Note: the PDK is modified. The flow below ran on IHP SG13G2 with a modified .lib file, in which the cells' delays, pin capacitances and power were randomly rescaled. The results are therefore not those of the original IHP SG13G2. The other PDK files (.lef, .gds, wire RC) are unchanged.

$ cat config.mk
export PLATFORM = ihp-sg13g2
export DESIGN_NAME = video_timing_gen
export DESIGN_NICKNAME = d
export VERILOG_FILES = /design/src/rtl/video_timing_gen.sv
export SDC_FILE = /design/constraint.sdc
export NUM_CORES = 1
export LEC_CHECK = 0
export BUFFER_PORTS_ARGS = -buffer_cell sg13g2_buf_2
export CAP_MARGIN = 10
export CORE_UTILIZATION = 57
export CTS_BUF_LIST = sg13g2_buf_4 sg13g2_buf_8 sg13g2_buf_16
export CTS_CLUSTER_DIAMETER = 80
export DETAILED_ROUTE_END_ITERATION = 10
export LIB_FILES = /design/modified/sg13g2_stdcell_typ_1p20V_25C.lib
export PLACE_DENSITY = 0.84
export SKIP_LAST_GASP = 1
export SYNTH_ARGS = -nofsm -noshare
export SYNTH_HDL_FRONTEND = slang
export SYNTH_SLANG_ARGS = --single-unit
$ cat constraint.sdc
create_clock -name clk_pixel_in -period 2.35 [get_ports clk_pixel_in]
set_clock_uncertainty 0.2 [all_clocks]
set_input_delay 0.235 -clock clk_pixel_in [delete_from_list [all_inputs] [get_ports clk_pixel_in]]
set_output_delay 0.235 -clock clk_pixel_in [all_outputs]
set_load 0.1 [all_outputs]
$ cat src/rtl/video_timing_gen.sv
// rtl/video_timing_gen.sv - two-mode (1280x720 / 640x480) video raster timing generator
// Mode changes are applied only at the frame boundary; every output is a registered decode.
module video_timing_gen #(
  parameter int HCOUNT_W    = 11,
  parameter int VCOUNT_W    = 10,
  parameter int FC_MAX      = 60,
  parameter int M0_H_ACTIVE = 1280,
  parameter int M0_H_FP     = 110,
  parameter int M0_H_SYNC   = 40,
  parameter int M0_H_BP     = 220,
  parameter int M0_V_ACTIVE = 720,
  parameter int M0_V_FP     = 5,
  parameter int M0_V_SYNC   = 5,
  parameter int M0_V_BP     = 20,
  parameter int M1_H_ACTIVE = 640,
  parameter int M1_H_FP     = 16,
  parameter int M1_H_SYNC   = 96,
  parameter int M1_H_BP     = 48,
  parameter int M1_V_ACTIVE = 480,
  parameter int M1_V_FP     = 10,
  parameter int M1_V_SYNC   = 2,
  parameter int M1_V_BP     = 33
) (
  input  logic                      clk_pixel_in,
  input  logic                      rst_n_in,
  input  logic                      mode_in,
  output logic                      mode_out,
  output logic [HCOUNT_W-1:0]       hcount_out,
  output logic [VCOUNT_W-1:0]       vcount_out,
  output logic                      hs_out,
  output logic                      vs_out,
  output logic                      ad_out,
  output logic                      nf_out,
  output logic [$clog2(FC_MAX)-1:0] fc_out
);

  localparam int FC_W = $clog2(FC_MAX);

  typedef logic [HCOUNT_W-1:0] h_t;
  typedef logic [VCOUNT_W-1:0] v_t;
  typedef logic [FC_W-1:0]     fc_t;

  localparam h_t M0_HA  = h_t'(M0_H_ACTIVE);
  localparam h_t M0_HSS = h_t'(M0_H_ACTIVE + M0_H_FP);
  localparam h_t M0_HSE = h_t'(M0_H_ACTIVE + M0_H_FP + M0_H_SYNC);
  localparam h_t M0_HL  = h_t'(M0_H_ACTIVE + M0_H_FP + M0_H_SYNC + M0_H_BP - 1);
  localparam v_t M0_VA  = v_t'(M0_V_ACTIVE);
  localparam v_t M0_VSS = v_t'(M0_V_ACTIVE + M0_V_FP);
  localparam v_t M0_VSE = v_t'(M0_V_ACTIVE + M0_V_FP + M0_V_SYNC);
  localparam v_t M0_VL  = v_t'(M0_V_ACTIVE + M0_V_FP + M0_V_SYNC + M0_V_BP - 1);
  localparam h_t M1_HA  = h_t'(M1_H_ACTIVE);
  localparam h_t M1_HSS = h_t'(M1_H_ACTIVE + M1_H_FP);
  localparam h_t M1_HSE = h_t'(M1_H_ACTIVE + M1_H_FP + M1_H_SYNC);
  localparam h_t M1_HL  = h_t'(M1_H_ACTIVE + M1_H_FP + M1_H_SYNC + M1_H_BP - 1);
  localparam v_t M1_VA  = v_t'(M1_V_ACTIVE);
  localparam v_t M1_VSS = v_t'(M1_V_ACTIVE + M1_V_FP);
  localparam v_t M1_VSE = v_t'(M1_V_ACTIVE + M1_V_FP + M1_V_SYNC);
  localparam v_t M1_VL  = v_t'(M1_V_ACTIVE + M1_V_FP + M1_V_SYNC + M1_V_BP - 1);
  localparam fc_t FC_LAST = fc_t'(FC_MAX - 1);

  // Raster state
  h_t  hc_q, hc_d;
  v_t  vc_q, vc_d;
  logic mode_q, mode_d;
  fc_t fc_q, fc_d;

  // Registered outputs
  h_t   hcount_q;
  v_t   vcount_q;
  logic mode_out_q;
  logic hs_q, hs_d;
  logic vs_q, vs_d;
  logic ad_q, ad_d;
  logic nf_q, nf_d;

  h_t   h_act, h_ss, h_se, h_last;
  v_t   v_act, v_ss, v_se, v_last;
  logic h_wrap, v_wrap, hs_on, vs_on;

  always_comb begin
    h_act  = mode_q ? M1_HA  : M0_HA;
    h_ss   = mode_q ? M1_HSS : M0_HSS;
    h_se   = mode_q ? M1_HSE : M0_HSE;
    h_last = mode_q ? M1_HL  : M0_HL;
    v_act  = mode_q ? M1_VA  : M0_VA;
    v_ss   = mode_q ? M1_VSS : M0_VSS;
    v_se   = mode_q ? M1_VSE : M0_VSE;
    v_last = mode_q ? M1_VL  : M0_VL;

    // >= keeps the counters bounded even if they were somehow past the end
    h_wrap = (hc_q >= h_last);
    v_wrap = (vc_q >= v_last);

    hc_d   = h_wrap ? '0 : hc_q + 1'b1;
    vc_d   = vc_q;
    mode_d = mode_q;
    if (h_wrap) begin
      vc_d = v_wrap ? '0 : vc_q + 1'b1;
      if (v_wrap) begin
        mode_d = mode_in;
      end
    end

    ad_d  = (hc_q < h_act) && (vc_q < v_act);
    hs_on = (hc_q >= h_ss) && (hc_q < h_se);
    vs_on = (vc_q >= v_ss) && (vc_q < v_se);
    // Mode 1 syncs are active-low
    hs_d  = mode_q ? ~hs_on : hs_on;
    vs_d  = mode_q ? ~vs_on : vs_on;
    nf_d  = (hc_q == h_act) && (vc_q == v_act);

    fc_d = fc_q;
    if (nf_d) begin
      fc_d = (fc_q == FC_LAST) ? '0 : fc_q + 1'b1;
    end
  end

  always_ff @(posedge clk_pixel_in or negedge rst_n_in) begin
    if (!rst_n_in) begin
      hc_q       <= '0;
      vc_q       <= '0;
      mode_q     <= 1'b0;
      fc_q       <= '0;
      hcount_q   <= '0;
      vcount_q   <= '0;
      mode_out_q <= 1'b0;
      hs_q       <= 1'b0;
      vs_q       <= 1'b0;
      ad_q       <= 1'b0;
      nf_q       <= 1'b0;
    end else begin
      hc_q       <= hc_d;
      vc_q       <= vc_d;
      mode_q     <= mode_d;
      fc_q       <= fc_d;
      hcount_q   <= hc_q;
      vcount_q   <= vc_q;
      mode_out_q <= mode_q;
      hs_q       <= hs_d;
      vs_q       <= vs_d;
      ad_q       <= ad_d;
      nf_q       <= nf_d;
    end
  end

  assign mode_out   = mode_out_q;
  assign hcount_out = hcount_q;
  assign vcount_out = vcount_q;
  assign hs_out     = hs_q;
  assign vs_out     = vs_q;
  assign ad_out     = ad_q;
  assign nf_out     = nf_q;
  // fc_q advances on the same edge that raises nf_out, so it is already aligned
  assign fc_out     = fc_q;

endmodule
$ cat ihp-sg13g2_excerpts/config.mk
# From ihp-sg13g2/config.mk (excerpt)
# The design's config.mk overrides what is set with ?=.
export DONT_USE_CELLS += \
sg13g2_lgcp_1 \
sg13g2_sighold \
sg13g2_slgcp_1 \
sg13g2_dfrbp_2
export MIN_ROUTING_LAYER    ?= Metal2
export MAX_ROUTING_LAYER    ?= Metal5
$ cat ihp-sg13g2_excerpts/tech.lef
# From ihp-sg13g2/lef/sg13g2_tech.lef (excerpt)
LAYER Metal2
  TYPE ROUTING ;
  DIRECTION VERTICAL ;
  PITCH 0.48 ;
  WIDTH 0.20 ;
END Metal2
LAYER Metal3
  TYPE ROUTING ;
  DIRECTION HORIZONTAL ;
  PITCH 0.42 ;
  WIDTH 0.20 ;
END Metal3
LAYER Metal4
  TYPE ROUTING ;
  DIRECTION VERTICAL ;
  PITCH 0.48 ;
  WIDTH 0.20 ;
END Metal4
LAYER Metal5
  TYPE ROUTING ;
  DIRECTION HORIZONTAL ;
  PITCH 0.42 ;
  WIDTH 0.20 ;
END Metal5
# From ihp-sg13g2/lef/sg13g2_stdcell.lef (excerpt)
SITE CoreSite
  CLASS CORE ;
  SIZE 0.48 BY 3.78 ;
END CoreSite
$ cat ihp-sg13g2_excerpts/setRC.tcl
# From ihp-sg13g2/setRC.tcl (excerpt)
# kohm/um and pF/um, for estimates until the routed wires are extracted.
set_layer_rc -layer Metal2 -resistance 2.53519E-03 -capacitance 1.69121E-04
set_layer_rc -layer Metal3 -resistance 1.54329E-03 -capacitance 1.82832E-04
set_layer_rc -layer Metal4 -resistance 6.31424E-04 -capacitance 1.66454E-04
set_layer_rc -layer Metal5 -resistance 6.84051E-04 -capacitance 8.57431E-05
set_wire_rc -signal -resistance 2.07259E-03 -capacitance 1.73072E-04
set_wire_rc -clock -resistance 2.48603E-03 -capacitance 1.44812E-04
$ cat ihp-sg13g2_excerpts/modified/cells.lib
/* Modified .lib (not the original IHP SG13G2 values) */
/* An excerpt, not the whole library; the values are the modified ones that the flow read. It holds,
   for a selection of cell families, the type with the most total area after synthesis (run 1). Some
   cells of the worst setup path after synthesis (run 1) are included. Some of that path's arcs have
   their delay table, with only the index points near the path's slews and loads. Where several
   tables fit an arc's edges, the slowest sets its delay; tables that set no delay on this path are
   left out. Further tables are examples, with their first few index points only. Other cells,
   attributes and tables are omitted. */
/* /design/modified/sg13g2_stdcell_typ_1p20V_25C.lib (modified) */
library (sg13g2_stdcell_typ_1p20V_25C) {
  delay_model : table_lookup;
  capacitive_load_unit (1,pf);
  leakage_power_unit : "1pW";
  time_unit : "1ns";
  voltage_unit : "1V";
  nom_voltage : 1.2;
  power_lut_template (POWER_7x7ds1) {
    variable_1 : input_transition_time;
    variable_2 : total_output_net_capacitance;
  }
  lu_table_template (TIMING_DELAY_7x7ds1) {
    variable_1 : input_net_transition;
    variable_2 : total_output_net_capacitance;
  }
  power_lut_template (passive_POWER_7x1ds1) {
    variable_1 : input_transition_time;
  }
  cell (sg13g2_a22oi_1) {
    area : 10.8486;
    cell_leakage_power : 108.315;
    pin (Y) {
      direction : "output";
      function : "!((A1*A2)+(B1*B2))";
      max_capacitance : 0.3;
      timing () {
        related_pin : "A2";
        timing_sense : negative_unate;
        timing_type : combinational;
        when : "(A1 * B1)";
        cell_rise (TIMING_DELAY_7x7ds1) {
          index_1 ("0.0186, 0.0966");
          index_2 ("0.001, 0.0234");
          values ( \
            "0.0834923, 0.261351", \
            "0.124355, 0.307293" \
          );
        }
      }
    }
    pin (A1) {
      direction : "input";
      capacitance : 0.00381744;
      rise_capacitance : 0.0037891;
      fall_capacitance : 0.00384578;
    }
    pin (A2) {
      direction : "input";
      capacitance : 0.0038077;
      rise_capacitance : 0.00387088;
      fall_capacitance : 0.00374453;
    }
    pin (B1) {
      direction : "input";
      capacitance : 0.00373658;
      rise_capacitance : 0.00390531;
      fall_capacitance : 0.00356786;
    }
    pin (B2) {
      direction : "input";
      capacitance : 0.00370893;
      rise_capacitance : 0.00378691;
      fall_capacitance : 0.00363096;
    }
  }
  cell (sg13g2_and2_1) {
    area : 9.072;
    cell_leakage_power : 97.7031;
    pin (X) {
      direction : "output";
      function : "(A*B)";
      max_capacitance : 0.3;
      timing () {
        related_pin : "A";
        timing_sense : positive_unate;
        timing_type : combinational;
        cell_rise (TIMING_DELAY_7x7ds1) {
          index_1 ("0.0186, 0.0966, 0.174");
          index_2 ("0.001, 0.0234, 0.039");
          values ( \
            "0.08022, 0.163449, 0.21633", \
            "0.11917, 0.203576, 0.256365", \
            "0.144729, 0.230136, 0.283198" \
          );
        }
      }
    }
    pin (A) {
      direction : "input";
      capacitance : 0.00239001;
      rise_capacitance : 0.00239171;
      fall_capacitance : 0.0023883;
    }
    pin (B) {
      direction : "input";
      capacitance : 0.00238395;
      rise_capacitance : 0.00243413;
      fall_capacitance : 0.00233378;
    }
  }
  cell (sg13g2_buf_8) {
    area : 23.5872;
    cell_leakage_power : 706.544;
    pin (X) {
      direction : "output";
      function : "A";
      max_capacitance : 2.4;
      timing () {
        related_pin : "A";
        timing_sense : positive_unate;
        timing_type : combinational;
        cell_rise (TIMING_DELAY_7x7ds1) {
          index_1 ("0.0186, 0.0966");
          index_2 ("0.001, 0.1872, 0.312");
          values ( \
            "0.0625748, 0.144156, 0.193287", \
            "0.10492, 0.187818, 0.236783" \
          );
        }
      }
    }
    pin (A) {
      direction : "input";
      capacitance : 0.0108785;
      rise_capacitance : 0.0110602;
      fall_capacitance : 0.0106969;
    }
  }
  cell (sg13g2_dfrbpq_1) {
    area : 48.9888;
    cell_leakage_power : 495.201;
    pin (Q) {
      direction : "output";
      function : "IQ";
      max_capacitance : 0.3;
      timing () {
        related_pin : "CLK";
        timing_sense : non_unate;
        timing_type : rising_edge;
        cell_rise (TIMING_DELAY_7x7ds1) {
          index_1 ("0.0186, 0.0966");
          index_2 ("0.0234, 0.039");
          values ( \
            "0.330118, 0.394659", \
            "0.386956, 0.45167" \
          );
        }
      }
    }
    pin (CLK) {
      direction : "input";
      capacitance : 0.0025758;
      rise_capacitance : 0.0027615;
      fall_capacitance : 0.00235916;
      internal_power () {
        rise_power (passive_POWER_7x1ds1) {
          index_1 ("0.0186, 0.0966, 0.174");
          values ( \
            "0.012041, 0.0116199, 0.0116487" \
          );
        }
      }
    }
    pin (D) {
      direction : "input";
      capacitance : 0.00132025;
      rise_capacitance : 0.00131086;
      fall_capacitance : 0.00132964;
    }
    pin (RESET_B) {
      direction : "input";
      capacitance : 0.00473059;
      rise_capacitance : 0.00473983;
      fall_capacitance : 0.00472289;
    }
    ff (IQ,IQN) {
      clear : "RESET_B'";
      clocked_on : "CLK";
      next_state : "D";
    }
  }
  cell (sg13g2_inv_1) {
    area : 5.4432;
    cell_leakage_power : 60.4831;
    pin (Y) {
      direction : "output";
      function : "!(A)";
      max_capacitance : 0.3;
      timing () {
        related_pin : "A";
        timing_sense : negative_unate;
        timing_type : combinational;
        cell_rise (TIMING_DELAY_7x7ds1) {
          index_1 ("0.0186, 0.0966, 0.174");
          index_2 ("0.001, 0.0234, 0.039");
          values ( \
            "0.0294075, 0.121403, 0.183236", \
            "0.0569618, 0.182152, 0.246449", \
            "0.0707268, 0.230273, 0.302069" \
          );
        }
      }
    }
    pin (A) {
      direction : "input";
      capacitance : 0.00332624;
      rise_capacitance : 0.00338627;
      fall_capacitance : 0.00326622;
    }
  }
  cell (sg13g2_mux2_1) {
    area : 18.144;
    cell_leakage_power : 221.705;
    pin (X) {
      direction : "output";
      function : "(!S*A0)+(S*A1)";
      max_capacitance : 0.3;
      timing () {
        related_pin : "S";
        timing_sense : negative_unate;
        timing_type : combinational;
        when : "(A0 * !A1)";
        cell_rise (TIMING_DELAY_7x7ds1) {
          index_1 ("0.0966, 0.174");
          index_2 ("0.001, 0.0234, 0.039");
          values ( \
            "0.172681, 0.253122, 0.303811", \
            "0.196705, 0.277116, 0.327713" \
          );
        }
      }
    }
    pin (A0) {
      direction : "input";
      capacitance : 0.00336447;
      rise_capacitance : 0.00341584;
      fall_capacitance : 0.00331308;
    }
    pin (A1) {
      direction : "input";
      capacitance : 0.00349038;
      rise_capacitance : 0.00354155;
      fall_capacitance : 0.00343921;
    }
    pin (S) {
      direction : "input";
      capacitance : 0.00611088;
      rise_capacitance : 0.00616687;
      fall_capacitance : 0.00605488;
    }
  }
  cell (sg13g2_nand2_1) {
    area : 7.2576;
    cell_leakage_power : 84.4954;
    pin (Y) {
      direction : "output";
      function : "!(A*B)";
      max_capacitance : 0.3;
    }
    pin (A) {
      direction : "input";
      capacitance : 0.00354969;
      rise_capacitance : 0.003601;
      fall_capacitance : 0.00349839;
    }
    pin (B) {
      direction : "input";
      capacitance : 0.00366309;
      rise_capacitance : 0.00380812;
      fall_capacitance : 0.00351805;
    }
  }
  cell (sg13g2_nand3_1) {
    area : 9.072;
    pin (Y) {
      direction : "output";
      function : "!(A*B*C)";
      max_capacitance : 0.3;
      timing () {
        related_pin : "B";
        timing_sense : negative_unate;
        timing_type : combinational;
        cell_fall (TIMING_DELAY_7x7ds1) {
          index_1 ("0.174, 0.3294");
          index_2 ("0.001, 0.0234, 0.039");
          values ( \
            "0.0925794, 0.244427, 0.335724", \
            "0.11476, 0.296186, 0.394572" \
          );
        }
      }
    }
    pin (A) {
      direction : "input";
      capacitance : 0.00354212;
      rise_capacitance : 0.00358636;
      fall_capacitance : 0.00349787;
    }
    pin (B) {
      direction : "input";
      capacitance : 0.00370167;
      rise_capacitance : 0.00383134;
      fall_capacitance : 0.00357201;
    }
    pin (C) {
      direction : "input";
      capacitance : 0.00366438;
      rise_capacitance : 0.00381331;
      fall_capacitance : 0.00351545;
    }
  }
  cell (sg13g2_nor2_1) {
    area : 7.2576;
    cell_leakage_power : 52.2418;
    pin (Y) {
      direction : "output";
      function : "!(A+B)";
      max_capacitance : 0.3;
      timing () {
        related_pin : "A";
        timing_sense : negative_unate;
        timing_type : combinational;
        cell_rise (TIMING_DELAY_7x7ds1) {
          index_1 ("0.0186, 0.0966");
          index_2 ("0.001, 0.0234");
          values ( \
            "0.0536933, 0.221334", \
            "0.0839816, 0.261171" \
          );
        }
      }
      internal_power () {
        related_pin : "B";
        rise_power (POWER_7x7ds1) {
          index_1 ("0.0186, 0.0966, 0.174");
          index_2 ("0.001, 0.0234");
          values ( \
            "0.00186792, 0.00221729", \
            "0.00179816, 0.00200548", \
            "0.00192702, 0.00198698" \
          );
        }
      }
    }
    pin (A) {
      direction : "input";
      capacitance : 0.00337515;
      rise_capacitance : 0.00334352;
      fall_capacitance : 0.00340679;
    }
    pin (B) {
      direction : "input";
      capacitance : 0.00324016;
      rise_capacitance : 0.00332197;
      fall_capacitance : 0.00315833;
    }
  }
  cell (sg13g2_o21ai_1) {
    area : 9.072;
    cell_leakage_power : 140.57;
    pin (Y) {
      direction : "output";
      function : "!((A1+A2)*B1)";
      max_capacitance : 0.3;
      timing () {
        related_pin : "A1";
        timing_sense : negative_unate;
        timing_type : combinational;
        cell_rise (TIMING_DELAY_7x7ds1) {
          index_1 ("0.0186, 0.0966, 0.174");
          index_2 ("0.001, 0.0234");
          values ( \
            "0.0681783, 0.2281", \
            "0.0972553, 0.261153", \
            "0.116162, 0.28944" \
          );
        }
      }
      internal_power () {
        related_pin : "B1";
        rise_power (POWER_7x7ds1) {
          index_1 ("0.0186, 0.0966, 0.174");
          index_2 ("0.001, 0.0234");
          values ( \
            "0.00117378, 0.00152972", \
            "0.00106748, 0.00136613", \
            "0.00117025, 0.00126587" \
          );
        }
      }
    }
    pin (A1) {
      direction : "input";
      capacitance : 0.00468645;
      rise_capacitance : 0.00481521;
      fall_capacitance : 0.0045577;
    }
    pin (A2) {
      direction : "input";
      capacitance : 0.00464343;
      rise_capacitance : 0.00490328;
      fall_capacitance : 0.00438359;
    }
    pin (B1) {
      direction : "input";
      capacitance : 0.00446139;
      rise_capacitance : 0.00458647;
      fall_capacitance : 0.0043363;
    }
  }
  cell (sg13g2_or2_1) {
    area : 9.072;
    cell_leakage_power : 78.1286;
    pin (X) {
      direction : "output";
      function : "(A+B)";
      max_capacitance : 0.3;
    }
    pin (A) {
      direction : "input";
      capacitance : 0.00278969;
      rise_capacitance : 0.00277901;
      fall_capacitance : 0.00280035;
    }
    pin (B) {
      direction : "input";
      capacitance : 0.00259575;
      rise_capacitance : 0.00265432;
      fall_capacitance : 0.00253716;
    }
  }
  cell (sg13g2_or4_1) {
    area : 14.5152;
    pin (X) {
      direction : "output";
      function : "(A+B+C+D)";
      max_capacitance : 0.3;
      timing () {
        related_pin : "D";
        timing_sense : positive_unate;
        timing_type : combinational;
        cell_fall (TIMING_DELAY_7x7ds1) {
          index_1 ("0.0966, 0.174");
          index_2 ("0.001, 0.0234");
          values ( \
            "0.229875, 0.35004", \
            "0.262956, 0.383672" \
          );
        }
      }
    }
    pin (A) {
      direction : "input";
      capacitance : 0.00292427;
      rise_capacitance : 0.00293915;
      fall_capacitance : 0.00290939;
    }
    pin (B) {
      direction : "input";
      capacitance : 0.00282178;
      rise_capacitance : 0.00286144;
      fall_capacitance : 0.00278213;
    }
    pin (C) {
      direction : "input";
      capacitance : 0.00278476;
      rise_capacitance : 0.00284237;
      fall_capacitance : 0.00272716;
    }
    pin (D) {
      direction : "input";
      capacitance : 0.00269199;
      rise_capacitance : 0.00280982;
      fall_capacitance : 0.00257415;
    }
  }
  cell (sg13g2_xnor2_1) {
    area : 14.5152;
    cell_leakage_power : 112.965;
    pin (Y) {
      direction : "output";
      function : "!(A^B)";
      max_capacitance : 0.3;
      timing () {
        related_pin : "A";
        timing_sense : non_unate;
        timing_type : combinational;
        cell_rise (TIMING_DELAY_7x7ds1) {
          index_1 ("0.0186, 0.0966, 0.174");
          index_2 ("0.001, 0.0234");
          values ( \
            "0.0571159, 0.195736", \
            "0.0860347, 0.229512", \
            "0.104, 0.258685" \
          );
        }
      }
    }
    pin (A) {
      direction : "input";
      capacitance : 0.00579044;
      rise_capacitance : 0.00582463;
      fall_capacitance : 0.00575626;
    }
    pin (B) {
      direction : "input";
      capacitance : 0.00524096;
      rise_capacitance : 0.0052629;
      fall_capacitance : 0.00521902;
    }
  }
}
The following results are with the modified .lib, not the original.
# Cells and area after synthesis (run 1), for the excerpt's cell types
# cell count area_um2
set synth_cell_usage {}
lappend synth_cell_usage {dfrbpq_1 54 2645.4}
lappend synth_cell_usage {o21ai_1 25 226.8}
lappend synth_cell_usage {nor2_1 23 166.9}
lappend synth_cell_usage {nand2_1 22 159.7}
lappend synth_cell_usage {a22oi_1 14 151.9}
lappend synth_cell_usage {and2_1 13 117.9}
lappend synth_cell_usage {xnor2_1 7 101.6}
lappend synth_cell_usage {nand3_1 10 90.7}
lappend synth_cell_usage {buf_8 3 70.8}
lappend synth_cell_usage {inv_1 12 65.3}
lappend synth_cell_usage {mux2_1 3 54.4}
lappend synth_cell_usage {or2_1 6 54.4}
lappend synth_cell_usage {or4_1 2 29.0}
lappend synth_cell_usage {{types not in the excerpt (19)} 75 829.2}
lappend synth_cell_usage {total 269 4764.1}

# Cell delays on the worst setup path before layout (run 1)
# OpenSTA, ideal clock, no wires.
dict set report synth_launch {
  path_kind {register to register}
  launch_clk_at_ns 0.0000
}
# cell arc edges input_slew_ns output_load_pF cell_delay_ns
set synth_path_arcs {}
lappend synth_path_arcs {dfrbpq_1 {CLK -> Q} {rise -> rise} 0.0000 0.0307 0.3468}
lappend synth_path_arcs {nand3_1 {B -> Y} {rise -> fall} 0.1973 0.0099 0.1580}
lappend synth_path_arcs {or4_1 {D -> X} {fall -> fall} 0.1186 0.0061 0.2666}
lappend synth_path_arcs {a22oi_1 {A2 -> Y} {fall -> rise} 0.0723 0.0206 0.2700}
lappend synth_path_arcs {nand3_1 {B -> Y} {rise -> fall} 0.2861 0.0152 0.2182}
lappend synth_path_arcs {mux2_1 {S -> X} {fall -> rise} 0.1688 0.0013 0.1962}
dict set report synth_capture {
  arrival_time_ns 1.4558
  required_ns 1.9551
  path_slack_ns 0.4992
}

The following results are with the modified .lib, not the original.
==> results.txt, run 1 <==
YS warnings -> 1
Worst setup startpoint -> mode_q
Worst-path cell chain -> inv_1 -> nand2_1 -> a221oi_1 -> o21ai_1 -> buf_1 -> o21ai_1
WL final -> 7.975 mm
Synth top cells by count -> dfrbpq_1 (54), o21ai_1 (25), nor2_1 (23)
Synth top area share -> 0.5553
Clock period minus final worst setup slack -> 2.170 ns
Metal4 WL -> 269 µm
Global Route Usage Sum -> 0.07179
DRT Pass-1 Iters -> 4
Clock latency on the worst-skew pair -> 0.28 ns
Largest net degree at the start of global routing -> 9
Post-CTS setup buffers -> 0
Seq/Total Area, Yosys -> 0.5553
Worst ir drop on vdd -> 3.842 mV
H-tree levels -> 3
GPL Wtd Cong -> 0.4653
Setup repair after global routing missed its margin -> false
Slew margin rel. -> 0.8505
Top-count cell post-synth -> dfrbpq_1
Max-Cap Viols -> 0
Tap cells -> 0
Outcome -> complete, no violations
Final hold slack -> 0.05305 ns
Core area -> 7887 µm²
Worst-path clk slew -> 0.06 ns
Fmax -> 0.4608 GHz
CP Capture Type -> flip-flop
Die area -> 15980 µm²
HPWL after detailed placement -> 6.044 mm
Max-fanout violation count -> 0
Synth Flop Type -> dfrbpq_1
Total gr overflow -> 0
Vias after detailed routing -> 2170
Top cells by area, synth -> dfrbpq_1 (56%), o21ai_1 (4.8%), nor2_1 (3.5%)
Fin crit share -> 0.9234
Fraction of layout cells with a size suffix above 1 -> 0.1357
Count of different cell masters after synthesis -> 32
CP Launch Type -> flip-flop
Num rows -> 23
Initial core utilization -> 0.6041
Leak Pwr -> 196.3 nW
Crit-path slowest cell -> dfrbpq_1
Endpoints failing setup -> 0
Worst path bufs/invs -> 2
Area Overhead vs Synth -> 11.96%
Final hold violation count -> 0
Largest area contributor in the netlist -> dfrbpq_1
#FFs+latches synth -> 54
I/O pin count -> 35
Clock sinks -> 54
DP Area -> 5176 µm²
Die width -> 126.4 µm
Via-to-Cell Ratio -> 6.401
Slew @ Worst Pin -> 0.3748 ns
Cts-stage hold buffer count -> 1
DRC viols -> 0
DR WL Metal3 -> 3.360 mm
Chip height -> 126.4 µm
ANT cells -> 0
Cell family with most CP delay -> compound AO/OA/AOI/OAI gates
Root Driver -> buf_4
Initial antenna violation count -> 0
Gates resized, CTS repair -> 0
Global-route wire length before repair -> 12.96 mm
Worst min-delay path class -> input port to asynchronous set/reset pin
Most frequent CP cell -> o21ai_1
Crit path arrival time -> 2.05 ns
Summed area of non-filler cells in the final layout -> 5334 µm²
Setup Total Neg Slack -> 0 ns
Power Density -> 302.7 nW/µm²
Placed instance count -> 327
PortBufs -> 34
Crit Path Max Fanout -> 8
Origin of the critical flop-to-flop path -> mode_q
Nets -> 342
Mean routed wirelength per cell -> 23.53 µm
Slew Viols, Final -> 0
Metal2 WL -> 4.345 mm
Post-Synthesis Cells -> 269
Mean Syn Cell Area -> 17.71 µm²
Required time worst endpoint -> 2.23 ns
Area of the mapped netlist -> 4765 µm²
Worst path max stage delay -> 0.38 ns
Cts bufs inserted -> 9
Initial drt markers -> 113
Final ANT Viol Nets -> 0
CTS max path bufs -> 2
WS Path Type -> flip-flop to flip-flop
Layout Cells excl Fill -> 339
Syn_nets -> 272
Number of global-route vias before repair -> 2107
CTS tree -> done
==> power by group <==
| part | switching, mW | internal, mW | total, mW |
|---|---|---|---|
| Sequential | 0 | 1.33 | 1.33 |
| Combinational | 0.0121 | 0.00231 | 0.0145 |
| Clock | 0.185 | 0.0837 | 0.269 |
==> placed cells by master (no fill, tap or decap), drive strengths merged <==
cell type and n:
nand2b 9, dfrbpq 54, nand3 10, and3 1, nor3 3, nor2 23, nand4 8, or3 3
a22oi 14, inv 14, and4 3, nor2b 3, or4 2, nor4 1, buf 78, a221oi 7
o21ai 25, xnor2 7, mux2 3, and2 13, a21o 5, a21oi 17, or2 7, dlygate4sd3 1
nand3b 2, xor2 4, nand2 22
==> flip-flops by register name, summed over array words and instances, names as in the netlist <==
signal	count
vc_q	10
hcount_out	11
ad_out	1
vcount_out	10
fc_out	6
mode_out	1
mode_q	1
nf_out	1
vs_out	1
hs_out	1
hc_q	11
==> cell families after synthesis <==
group           share of synthesized area
compound gates                     0.1477
buf+inv                           0.04532
simple gates                       0.2068
mux                               0.01143
flops                              0.5553
xor+xnor                          0.03351
==> per-stage QoR <==
stage | worst slack (ns) | utilization | total power [mW]
after floorplan | 0.4993 | - | 1.353
after global placement | 0.3570 | 0.6563 | 1.366
after detailed placement | 0.2565 | 0.6563 | 1.366
after CTS | 0.2222 | 0.6763 | 1.623
after global routing | 0.06183 | 0.6763 | 1.652
final | 0.1800 | 0.6763 | 1.615
==> layout make-up <==
class	count	area (µm²)
clock inverter	2	10.89
timing repair buffer	70	578.8
inverter	12	65.32
clock buffer	9	130.6
sequential	54	2645
multi-input combinational	192	1903
fill	377	2553
==> final timing paths <==
kind	slack [ns]	to	cells past startpoint
max	0.18	vc_q[0]	6
min in group clk_pixel_in	0.20	hcount_out[6]	0
max reg2reg	0.18	vc_q[0]	6
min	0.05	vc_q[0]	1
min reg2reg	0.20	hcount_out[6]	0
max in group asynchronous	1.27	hcount_out[5]	3
==> per-layer routing <==
layer   track usage  up-vias  part of all wire
Metal1            -     1134                 -
Metal2       0.1915      984              0.54
Metal3       0.1061       52              0.42
Metal4            0        0             0.034
Metal5            0        -                 0
No activity file was read; power rests on OpenSTA's default activity.
==> run 2: changes to the inputs <==
--- a/config.mk
+++ b/config.mk
@@ -6,4 +6,5 @@
 export NUM_CORES = 1
 export LEC_CHECK = 0
+export ABC_AREA = 1
 export BUFFER_PORTS_ARGS = -buffer_cell sg13g2_buf_2
 export CAP_MARGIN = 10
==> constraint.sdc (replaced) <==
create_clock -name clk_pixel_in -period 2.35 [get_ports clk_pixel_in]
set_clock_uncertainty 0.2 [all_clocks]
set_input_delay 0.705 -clock clk_pixel_in [delete_from_list [all_inputs] [get_ports clk_pixel_in]]
set_output_delay 0.705 -clock clk_pixel_in [all_outputs]
set_load 0.1 [all_outputs]
The following results are with the modified .lib, not the original.
==> results.txt, run 2 <==
Outcome -> complete, no violations
Core Util, Final -> 0.6578
Post-Synthesis Cells -> 289
Commonest non-fill, non-tap cell in the layout -> nand2_1
Die area -> 15670 µm²
Leak Pwr -> 204.8 nW
HPWL after detailed placement -> 5.500 mm
Final hold violation count -> 0
CTS tree -> done
Setup Total Neg Slack -> 0 ns
WL final -> 7.045 mm
Worst hold start -> hc_q[9]
Origin of the critical flop-to-flop path -> mode_q
#FFs+latches synth -> 54
WS Path Type -> flip-flop to flip-flop
Cts-stage hold buffer count -> 0
Post-CTS setup buffers -> 0
Slew margin rel. -> 0.8422
Footprint of the multi-input gates -> 1684 µm²
Max-fanout violation count -> 0
Max-Cap Viols -> 0
Fin crit share -> 0.9084
Mean Syn Cell Area -> 16.04 µm²
H-tree levels -> 3
Global Route Usage Sum -> 0.06630
Initial core utilization -> 0.5940
Count of different cell masters after synthesis -> 25
Largest net degree at the start of global routing -> 9
Worst min-delay path class -> flip-flop to flip-flop
Mean routed wirelength per cell -> 20.24 µm
Worst-path clk slew -> 0.06 ns
Nets -> 351
Initial drt markers -> 116
Seq/Total Area, Yosys -> 0.5706
Pwr Total -> 1.601 mW
Commonest cells after routing, fill and taps aside -> nand2_1 (89), dfrbpq_1 (54), buf_2 (36), inv_1 (35), nand3_1 (24)
Area of the mapped netlist -> 4636 µm²
PortBufs -> 34
Vias after detailed routing -> 1925
Worst setup startpoint -> mode_q
Fmax -> 0.4684 GHz
Root Driver -> buf_4
Area Overhead vs Synth -> 10.72%
Final ANT Viol Nets -> 0
Register area -> 2645 µm²
Setup repair after global routing missed its margin -> false
CP Launch Type -> flip-flop
CTS max path bufs -> 2
Top cells by area, synth -> dfrbpq_1 (57%), nand2_1 (14%), nand3_1 (4.7%)
Number of global-route vias before repair -> 1934
YS warnings -> 1
Final hold slack -> 0.1545 ns
Initial antenna violation count -> 0
Chip height -> 125.2 µm
DRC viols -> 0
Endpoints failing setup -> 0
Core area -> 7804 µm²
GPL Wtd Cong -> 0.4588
Total gr overflow -> 0
Synth Flop Type -> dfrbpq_1
Top-count cell post-synth -> nand2_1
Slew Viols, Final -> 0
Via-to-Cell Ratio -> 5.532
Post-Place Setup Slack -> 0.2485 ns
Final worst slack -> 0.2153 ns
Syn_nets -> 292
Required time worst endpoint -> 2.25 ns
Clock period minus final worst setup slack -> 2.135 ns
Die width -> 125.2 µm
Global-route wire length before repair -> 11.61 mm
DRT Pass-1 Iters -> 4
Synth top cells by count -> nand2_1 (89), dfrbpq_1 (54), inv_1 (33)
Crit Path Max Fanout -> 8
Slew @ Worst Pin -> 0.3957 ns
Fraction of layout cells with a size suffix above 1 -> 0.1523
Tap cells -> 0
Crit path arrival time -> 2.04 ns
CP Capture Type -> flip-flop
Clock latency on the worst-skew pair -> 0.28 ns
I/O pin count -> 35
Fillers -> 387
Gates resized, CTS repair -> 0
Synth top area share -> 0.5706
ANT cells -> 0
Clock sinks -> 54
Cts bufs inserted -> 9
Largest area contributor in the netlist -> dfrbpq_1
Power Density -> 311.8 nW/µm²
Worst ir drop on vdd -> 3.146 mV
Num rows -> 23
run 2: cell types whose count changed after synthesis, sizes merged, moves of 7 or more:
| cell | before | now |
|---|---|---|
| nand3 | 10 | 24 |
| o21ai | 25 | 13 |
| nand2 | 22 | 91 |
| inv | 12 | 36 |
| a221oi | 7 | 0 |
| a22oi | 14 | 0 |
| and2 | 13 | 0 |
| a21oi | 17 | 4 |
| or2 | 7 | 0 |
run 2: metal layers:
metal   part of all wire  routed length, µm  global-route usage  vias up
Metal4             0.033                233                   0        0
Metal5                 0                  0                   0        -
Metal2              0.55               3860              0.1756      798
Metal1                 -                  -                   -     1077
Metal3              0.42               2951             0.09927       50
run 2: cell type report:
cell class,count,area share
Clock buffer,9,0.02545
Multi-Input combinational cell,194,0.3280
Sequential cell,54,0.5154
Clock inverter,2,0.002121
Timing Repair Buffer,53,0.08766
Inverter,36,0.04136
run 2: power breakdown:
part	internal, mW	switching (mW)
Clock	0.0836	0.182
Combinational	0.00214	0.0115
Sequential	1.32	0
Total	1.41	0.193
run 2: worst paths after layout:
check | end | slack (ns) | depth (start not counted)
setup / recovery | vc_q[2] | 0.22 | 11
hold / removal | hcount_out[9] | 0.15 | 0
setup reg to reg | vc_q[2] | 0.22 | 11
hold reg to reg | hcount_out[9] | 0.15 | 0
max in group asynchronous | hcount_out[7] | 0.89 | 3
min in group asynchronous | vcount_out[7] | 0.53 | 1
run 2: logic make-up (layout without fill, tap and decap cells):
kind of cell    count (synthesis)  count (layout)  synth area share
compound gates                 17              17           0.03327
xor+xnor                       14              14           0.04384
buf+inv                        41             100           0.06614
flops                          54              54            0.5706
simple gates                  163             163            0.2861
run 2: critical path, stage by stage (launching register included):
cell      delay (ns)
dfrbpq_1        0.46
buf_1           0.28
xor2_1          0.19
nand2_1         0.09
nor2_1          0.09
nand2_1         0.07
nand2_1         0.04
nand2_1         0.06
nand2_2         0.07
buf_1           0.21
nand3_1         0.13
nand2_1         0.06
run 2: per-stage QoR:
stage | std cells | instance area (µm²)
floorplan | 289 | 4636
global placement | 337 | 4991
CTS | 348 | 5133
detailed placement | 337 | 4991
global route | 348 | 5133
finish | 348 | 5133
